$ cat config.mk
export PLATFORM = ihp-sg13g2
export DESIGN_NAME = instr_fetch_flat
export DESIGN_NICKNAME = d
export VERILOG_FILES = /design/src/rtl/instr_fetch_pkg.sv /design/src/rtl/instr_fetch_if.sv /design/src/rtl/instr_fetch_inst_fields.sv /design/src/rtl/instr_fetch.sv /design/src/flat_wrapper.sv
export SDC_FILE = /design/constraint.sdc
export NUM_CORES = 1
export LEC_CHECK = 0
export ABC_CLOCK_PERIOD_IN_PS = 1800
export BUFFER_PORTS_ARGS = -buffer_cell sg13g2_buf_2
export CAP_MARGIN = 10
export CORE_MARGIN = 18
export CORE_UTILIZATION = 46
export CTS_CLUSTER_DIAMETER = 120
export DETAILED_ROUTE_END_ITERATION = 12
export PLACE_DENSITY = 0.81
export SYNTH_ARGS = -nofsm -noshare
export SYNTH_HDL_FRONTEND = slang
export SYNTH_SLANG_ARGS = --single-unit
$ cat constraint.sdc
create_clock -name clk -period 1.8 [get_ports clk]
set_input_delay 0.54 -clock clk [delete_from_list [all_inputs] [get_ports clk]]
set_output_delay 0.54 -clock clk [all_outputs]
set_load 0.01 [all_outputs]
$ cat src/rtl/instr_fetch_pkg.sv
// Shared definitions for the instruction fetch unit: FSM encoding, instruction
// field positions and the opcodes the control unit also decodes.
package instr_fetch_pkg;

  typedef enum logic [1:0] {
    ST_REQ  = 2'd0,
    ST_WAIT = 2'd1,
    ST_DROP = 2'd2,
    ST_HOLD = 2'd3
  } fetch_state_e;

  localparam int OPCODE_LSB = 26;
  localparam int RS_LSB     = 21;
  localparam int RT_LSB     = 16;
  localparam int RD_LSB     = 11;
  localparam int SHAMT_LSB  = 6;
  localparam int FUNCT_LSB  = 0;
  localparam int IMM_LSB    = 0;

  localparam logic [5:0] OPC_RTYPE = 6'd0;
  localparam logic [5:0] OPC_ADDI  = 6'b000010;

endpackage

$ cat src/rtl/instr_fetch_if.sv
// Bundle of the fetch unit's memory port, redirect input and decoded-instruction
// output; master is the fetch unit, slave is memory plus downstream consumer.
interface instr_fetch_if;
  import instr_fetch_pkg::*;

  // Memory: imem_req pulses for one cycle with imem_addr; imem_valid/imem_rdata
  // return exactly one response per request. Downstream: an instruction moves
  // on an edge where inst_valid && inst_ready && !branch_taken; while
  // inst_valid is high and no transfer happens, every field stays stable.
  logic              imem_req;
  logic [31:0]       imem_addr;
  logic              imem_valid;
  logic [31:0]       imem_rdata;
  logic              branch_taken;
  logic [31:0]       branch_target;
  logic              inst_valid;
  logic              inst_ready;
  logic [5:0]        opcode;
  logic [4:0]        rs;
  logic [4:0]        rt;
  logic [4:0]        rd;
  logic [4:0]        shamt;
  logic [5:0]        funct;
  logic [15:0]       imm;
  logic [31:0]       pc_out;
  logic [31:0]       pc_plus4;
  fetch_state_e      dbg_state;

  modport master (
    output imem_req, imem_addr,
    input  imem_valid, imem_rdata,
    input  branch_taken, branch_target,
    output inst_valid,
    input  inst_ready,
    output opcode, rs, rt, rd, shamt, funct, imm, pc_out, pc_plus4,
    output dbg_state
  );

  modport slave (
    input  imem_req, imem_addr,
    output imem_valid, imem_rdata,
    output branch_taken, branch_target,
    input  inst_valid,
    output inst_ready,
    input  opcode, rs, rt, rd, shamt, funct, imm, pc_out, pc_plus4,
    input  dbg_state
  );

endinterface

$ cat src/rtl/instr_fetch_inst_fields.sv
// Pure slicing of a 32-bit instruction word into its fields; no sign extension.
module instr_fetch_inst_fields
  import instr_fetch_pkg::*;
(
  input  logic [31:0] ir_i,
  output logic [5:0]  opcode_o,
  output logic [4:0]  rs_o,
  output logic [4:0]  rt_o,
  output logic [4:0]  rd_o,
  output logic [4:0]  shamt_o,
  output logic [5:0]  funct_o,
  output logic [15:0] imm_o
);

  assign opcode_o = ir_i[OPCODE_LSB +: 6];
  assign rs_o     = ir_i[RS_LSB +: 5];
  assign rt_o     = ir_i[RT_LSB +: 5];
  assign rd_o     = ir_i[RD_LSB +: 5];
  assign shamt_o  = ir_i[SHAMT_LSB +: 5];
  assign funct_o  = ir_i[FUNCT_LSB +: 6];
  assign imm_o    = ir_i[IMM_LSB +: 16];

endmodule

$ cat src/rtl/instr_fetch.sv
// Instruction fetch unit: owns the PC, keeps at most one memory read in flight,
// holds the returned word in IR and offers its fields downstream.
module instr_fetch
  import instr_fetch_pkg::*;
#(
  parameter logic [31:0] RESET_PC = 32'h0000_0000
) (
  input logic         clk,
  input logic         rst,
  instr_fetch_if.master bus
);

  fetch_state_e state_q, state_d;
  logic [31:0]  pc_q, pc_d;
  logic [31:0]  ir_q, ir_d;
  logic [31:0]  pc_out_q, pc_out_d;
  logic         inst_valid_q, inst_valid_d;
  logic [1:0]   unused_target_lsbs;

  assign unused_target_lsbs = bus.branch_target[1:0];

  always_ff @(posedge clk) begin
    if (rst) begin
      state_q      <= ST_REQ;
      pc_q         <= {RESET_PC[31:2], 2'b00};
      ir_q         <= '0;
      pc_out_q     <= '0;
      inst_valid_q <= 1'b0;
    end else begin
      state_q      <= state_d;
      pc_q         <= pc_d;
      ir_q         <= ir_d;
      pc_out_q     <= pc_out_d;
      inst_valid_q <= inst_valid_d;
    end
  end

  always_comb begin
    state_d  = state_q;
    pc_d     = pc_q;
    ir_d     = ir_q;
    pc_out_d = pc_out_q;
    case (state_q)
      // A redirect here leaves the just-issued read outstanding, so drain it.
      ST_REQ:  state_d = bus.branch_taken ? ST_DROP : ST_WAIT;
      ST_WAIT: begin
        if (bus.branch_taken) begin
          state_d = bus.imem_valid ? ST_REQ : ST_DROP;
        end else if (bus.imem_valid) begin
          ir_d     = bus.imem_rdata;
          pc_out_d = pc_q;
          state_d  = ST_HOLD;
        end
      end
      ST_DROP: begin
        if (bus.imem_valid) state_d = ST_REQ;
      end
      ST_HOLD: begin
        if (bus.branch_taken) begin
          state_d = ST_REQ;
        end else if (bus.inst_ready) begin
          pc_d    = pc_q + 32'd4;
          state_d = ST_REQ;
        end
      end
      default: state_d = ST_REQ;
    endcase
    if (bus.branch_taken) pc_d = {bus.branch_target[31:2], 2'b00};
    inst_valid_d = (state_d == ST_HOLD);
  end

  logic [5:0]  opcode_w;
  logic [4:0]  rs_w, rt_w, rd_w, shamt_w;
  logic [5:0]  funct_w;
  logic [15:0] imm_w;

  instr_fetch_inst_fields u_fields (
    .ir_i     (ir_q),
    .opcode_o (opcode_w),
    .rs_o     (rs_w),
    .rt_o     (rt_w),
    .rd_o     (rd_w),
    .shamt_o  (shamt_w),
    .funct_o  (funct_w),
    .imm_o    (imm_w)
  );

  // The request is gated by rst so nothing is issued while reset is held.
  assign bus.imem_req   = (state_q == ST_REQ) && !rst;
  assign bus.imem_addr  = pc_q;
  assign bus.inst_valid = inst_valid_q;
  assign bus.opcode     = opcode_w;
  assign bus.rs         = rs_w;
  assign bus.rt         = rt_w;
  assign bus.rd         = rd_w;
  assign bus.shamt      = shamt_w;
  assign bus.funct      = funct_w;
  assign bus.imm        = imm_w;
  assign bus.pc_out     = pc_out_q;
  assign bus.pc_plus4   = pc_out_q + 32'd4;
  assign bus.dbg_state  = state_q;

endmodule

$ cat src/flat_wrapper.sv
// flat-port wrapper written by rule: the top's interface ports become plain ports
module instr_fetch_flat import instr_fetch_pkg::*;
#(
  parameter logic [31:0] RESET_PC = 32'h0000_0000
)
  (clk, rst, bus_imem_req, bus_imem_addr, bus_imem_valid, bus_imem_rdata, bus_branch_taken, bus_branch_target, bus_inst_valid, bus_inst_ready, bus_opcode, bus_rs, bus_rt, bus_rd, bus_shamt, bus_funct, bus_imm, bus_pc_out, bus_pc_plus4, bus_dbg_state);
  instr_fetch_if bus_i ();
  input logic clk;
  input logic rst;
  output wire logic [$bits(bus_i.imem_req)-1:0] bus_imem_req;
  output wire logic [$bits(bus_i.imem_addr)-1:0] bus_imem_addr;
  input wire logic [$bits(bus_i.imem_valid)-1:0] bus_imem_valid;
  input wire logic [$bits(bus_i.imem_rdata)-1:0] bus_imem_rdata;
  input wire logic [$bits(bus_i.branch_taken)-1:0] bus_branch_taken;
  input wire logic [$bits(bus_i.branch_target)-1:0] bus_branch_target;
  output wire logic [$bits(bus_i.inst_valid)-1:0] bus_inst_valid;
  input wire logic [$bits(bus_i.inst_ready)-1:0] bus_inst_ready;
  output wire logic [$bits(bus_i.opcode)-1:0] bus_opcode;
  output wire logic [$bits(bus_i.rs)-1:0] bus_rs;
  output wire logic [$bits(bus_i.rt)-1:0] bus_rt;
  output wire logic [$bits(bus_i.rd)-1:0] bus_rd;
  output wire logic [$bits(bus_i.shamt)-1:0] bus_shamt;
  output wire logic [$bits(bus_i.funct)-1:0] bus_funct;
  output wire logic [$bits(bus_i.imm)-1:0] bus_imm;
  output wire logic [$bits(bus_i.pc_out)-1:0] bus_pc_out;
  output wire logic [$bits(bus_i.pc_plus4)-1:0] bus_pc_plus4;
  output wire logic [$bits(bus_i.dbg_state)-1:0] bus_dbg_state;
  assign bus_imem_req = bus_i.imem_req;
  assign bus_imem_addr = bus_i.imem_addr;
  assign bus_i.imem_valid = bus_imem_valid;
  assign bus_i.imem_rdata = bus_imem_rdata;
  assign bus_i.branch_taken = bus_branch_taken;
  assign bus_i.branch_target = bus_branch_target;
  assign bus_inst_valid = bus_i.inst_valid;
  assign bus_i.inst_ready = bus_inst_ready;
  assign bus_opcode = bus_i.opcode;
  assign bus_rs = bus_i.rs;
  assign bus_rt = bus_i.rt;
  assign bus_rd = bus_i.rd;
  assign bus_shamt = bus_i.shamt;
  assign bus_funct = bus_i.funct;
  assign bus_imm = bus_i.imm;
  assign bus_pc_out = bus_i.pc_out;
  assign bus_pc_plus4 = bus_i.pc_plus4;
  assign bus_dbg_state = bus_i.dbg_state;
  instr_fetch #(.RESET_PC(RESET_PC)) u_core (.clk(clk), .rst(rst), .bus(bus_i));
endmodule
-- Word level (Yosys, flattened, before mapping)
Index checks and enable logic that the tools add are counted.
- bits in registers: 99
- input port bits: 69
- output and inout port bits: 148
- logic and storage cells: 33
- add/sub/neg operators: 2
- equality and inequality tests: 4
- multiplexer cells: 11
- bitwise operators: 1
- reduce and logical (&&, ||, !) cells: 9
- operator list (operator ; number):
    $mux W32 ; 3
    $add A32 B3 Y32 const B ; 2
    $mux W2 ; 7
    $pmux W2 S4 ; 1
    $eq A2 B2 Y1 const B ; 3
    $reduce_and A2 Y1 ; 2
    $reduce_bool A2 Y1 ; 2
    $reduce_and A3 Y1 ; 1
    $eq A2 B1 Y1 const B ; 1
    $logic_not A2 Y1 ; 1
    $reduce_or A2 Y1 ; 1
    $logic_and A1 B1 Y1 ; 1
    $logic_not A1 Y1 ; 1
    $not A1 Y1 ; 1

-- Longest topological paths before layout
- depth after elaboration: 4
- depth in mapped cells: 9
- gate-level depth less buffers: 5

-- By module
Synthesis repeated with hierarchy kept, for this count alone.
- cell total of the unflattened synthesis: 636
- area total of the unflattened synthesis: 9656.2 um^2
- modules (own cells, without submodules) (module ; instances ; cells an instance ; area an instance (um^2) ; seq. area each (um^2)):
    instr_fetch ; 1 ; 588 ; 9307.9 ; 4653.9
    instr_fetch_inst_fields ; 1 ; 48 ; 348.4 ; 0.0

-- Worst setup path before layout
No wires, ideal clock.
- kind: flip-flop to output port
- start point: register u_core.pc_out_q[2] (netlist: u_core.bus.pc_out[2])
- end point: output port bus_pc_plus4[26]
- data arrival time: 1.252 ns
- data required time: 1.260 ns
- slack: 0.008 ns
- cell stages (with the launch flop): 10
- path buffers: 4
- path through: dfrbpq_1 > buf_8 > and4_1 > buf_8 > and3_1 > buf_8 > and4_1 > buf_8 > nand4_1 > xnor2_1
- cells in the longest elaborated chain, start to end: 1
- ends and longest elaborated chain (item ; line ; RTL):
    start: declaration ; instr_fetch.sv:16 ; logic [31:0] pc_out_q, pc_out_d;
    start signal: assignment ; instr_fetch.sv:33 ; pc_out_q <= pc_out_d;
    $add A32 B3 Y32 ; instr_fetch.sv:100 ; assign bus.pc_plus4 = pc_out_q + 32'd4;
    end: declaration ; flat_wrapper.sv:26 ; output wire logic [$bits(bus_i.pc_plus4)-1:0] bus_pc_plus4;
No other way between the ends.

-- Worst setup path after layout
- start point: register u_core.pc_out_q[5] (netlist: u_core.bus.pc_out[5])
- end point: output port bus_pc_plus4[28]
Same word-level chain as after synthesis.

==> impl_results.md <==
- CTS root buffer: buf_8
- Layout Cells excl Fill: 969
- FF/Latch Area: 0.00465 mm2
- Post-synthesis register bit count: between 90 and 100
- Total clock sinks: 95
- Largest net degree at the start of global routing: 17
- # setup viols final: 21
- Worst-case reg-to-reg path depth: 5
- Skew final: ~0.007 ns
- Antenna-violating nets left: 0
- Peak supply drop: around 0.034 V
- Syn avg cell area: between 15 and 20 um2
- Share of layout cells above drive strength 1: approximately 28%
- Total track usage: approximately a tenth
- CTS Buffer Depth: 2
- CTS Hold Bufs: 0
- Initial antenna violation count: 0
- Initial Utilization: between 40% and 50%
- Core Area: around 0.020 mm2
- Vias: 5060
- Reg2Reg Setup Slack: about 0.36 ns
- Drt pass-1 iters: 4
- WL Metal4: approximately 320 um
- CTS Buf Count: 17
- Syn Inst Count: 623
- PD cells: ~400 mW/mm2
- Period utilisation layout: 116%
- Post-Syn Area: ~0.0096 mm2
- Vias in the first global route: 5262
- Final wirelength: between 20000 and 25000 um
- Worst-Margin Slew: about 0.34 ns
- Metal2 wire length: between 10000 and 15000 um
- Seq/Total Area, Yosys: approximately half
- Top_reg_cell synth: dfrbpq_1
- Max FO, Critical Path: 6
- Leak Pwr: 517 nW
- Pins Over Slew Limit: 0
- Crit path DAT: around 1.5 ns
- Tapcells: 0
- CP Data Required Time: between 1 and 1.5 ns
- Max-fanout violation count: 1
- First-pass GRT wire length: 36500 um
- DRC Markers: 0
- Setup TNS: -3.70 ns
- Most common cell after layout, fill and taps aside: buf_2
- Ports: around 220
- CTS tree: done
- Slew margin rel.: between 80% and 90%
- Die Span X: 180 um
- YS warnings: 1
- Die area: ~0.032 mm2
- FP Rows: 37
- Metal3 WL: 10400 um
- Clk pin slew, worst setup/hold paths: approximately 0.03 ns
- Hold depth: 2
- Crit path kind: reg -> out
- Fill cell count: about 1000
- CP Launch Type: register
- Failing checks: max-fanout violations, negative setup slack
- Count of cell types in the netlist: 29
- Min-delay worst type: reg -> reg
- DP HPWL: ~19000 um
- Area delta synth->final: 37.3%
- Drt via density: ~5.2
- Placed insts: 946
- N_diodes: 0
- I/O Buffers: between 200 and 250
- Final hold violation count: 0
- NumNets Final: a little over 1000
- Global route overflow: 0
- Max-cap viol count: 0
- Setup WS post-layout: -0.282 ns
- Outcome: finished with violations
- Die height: around 180 um
- RSZ-0062 raised after global routing: true
- DR WL/cell: 24.2 um
- Clock Latency Late Sink: 0.30 ns
- Maximum clock rate: roughly 480 MHz
- Worst Setup End Kind: output port
- Final min period: approximately 2.1 ns
- Initial DRC count: between 200 and 300
- Multi-input logic area: about 0.0042 mm2
- Routability cong.: between 0.5 and 0.6
- CTS H-tree lvls: 4
- Most frequent cells in the layout: buf_2 (221), nand2_1 (158), dfrbpq_1 (95), tiehi (95), a21oi_1 (81)
[worst max-delay path, cell delays in order (launching register included)]
cell	delay, ns
dfrbpq_1	0.18
and4_2	0.21
buf_2	0.09
and3_2	0.15
and4_2	0.25
nand4_1	0.16
xnor2_1	0.13
buf_2	0.10
[flip-flops by register name (all words and copies together), names as in the netlist]
name	cells
u_core.bus.inst_valid	1
u_core.bus.dbg_state	2
u_core.bus.imem_addr	30
u_core.ir_q	32
u_core.bus.pc_out	30
[synth_stat cells (11+ instances only)]
cell type / n / area [um2]
nor4_1: 11 / 120
xnor2_1: 35 / 508
o21ai_1: 12 / 109
nor2_1: 27 / 196
nand2_1: 161 / 1170
inv_1: 13 / 70.8
nor3_1: 16 / 145
dfrbpq_1: 95 / 4650
and3_1: 14 / 178
nand4_1: 15 / 163
nand3_1: 18 / 163
a21oi_1: 81 / 735
buf_1: 63 / 457
[power by group]
group / switching (mW) / internal (mW) / total [mW]
clock network: 0.633 / 1.33 / 1.96
registers: 0.0470 / 2.93 / 2.98
logic: 0.173 / 0.130 / 0.303
total: 0.853 / 4.39 / 5.24
[final cells by class]
cell class                      count  share of cell area [%]
Clock buffer                       17                    5.71
Clock inverter                      1                  0.0415
Inverter                           13                   0.539
Multi-Input combinational cell    440                    32.1
Sequential cell                    95                    35.5
Tie cell                          101                    5.58
Timing Repair Buffer              302                    20.5
[per-stage QoR]
| step | total power, mW | utilization (%) | hold slack, ns | area [um2] | worst slack [ns] |
|---|---|---|---|---|---|
| 6_report | 5.24 | 65.4 | 0.299 | 13100 | -0.282 |
| 5_1_grt | 5.39 | 65.4 | 0.314 | 13100 | -0.427 |
| 4_1_cts | 5.27 | 65.2 | 0.302 | 13100 | -0.308 |
| 3_5_place_dp | 3.30 | 61.0 | 0.294 | 12200 | -0.0449 |
| 3_3_place_gp | 3.29 | 61.0 | 0.285 | 12200 | -0.0368 |
| 2_1_floorplan | 3.15 | - | 0.303 | 10300 | 0.00833 |
[layer usage]
metal   vias up  global-route usage [%]  part of all wire (%)
Metal5        -                       0                     0
Metal4        0                       0                   1.3
Metal3       70                    15.3                    44
Metal2     2268                    24.5                    54
Metal1     2722                       -                     -
[worst paths after layout]
kind,from,to
max,u_core.bus.pc_out[5],bus_pc_plus4[28]
min,u_core.ir_q[16],u_core.ir_q[16]
min reg2reg,u_core.ir_q[16],u_core.ir_q[16]
max reg2reg,u_core.bus.imem_addr[20],u_core.bus.imem_addr[26]
[what timing repair did]
action                                  CTS  global route
pin swaps                                13             8
hold endpoints to repair                  0             0
gates resized for setup                  10            11
endpoints found under the setup margin   20            22
setup buffers                             4             1
[cells by family (layout without fill, tap and decap cells)]
family                    count (synthesis)  after routing  synth area share [%]
AOI/OAI and AO/OA                        95             95                  9.13
xor gates and xnor gates                 45             45                  6.83
buffers and inverters                    86            333                  7.50
DFF                                      95             95                  48.7
muxes                                     1              1                 0.190
other                                     2            101                 0.152
and+or+nand+nor                         299            299                  27.5
Power figures use the tool's default switching activity.
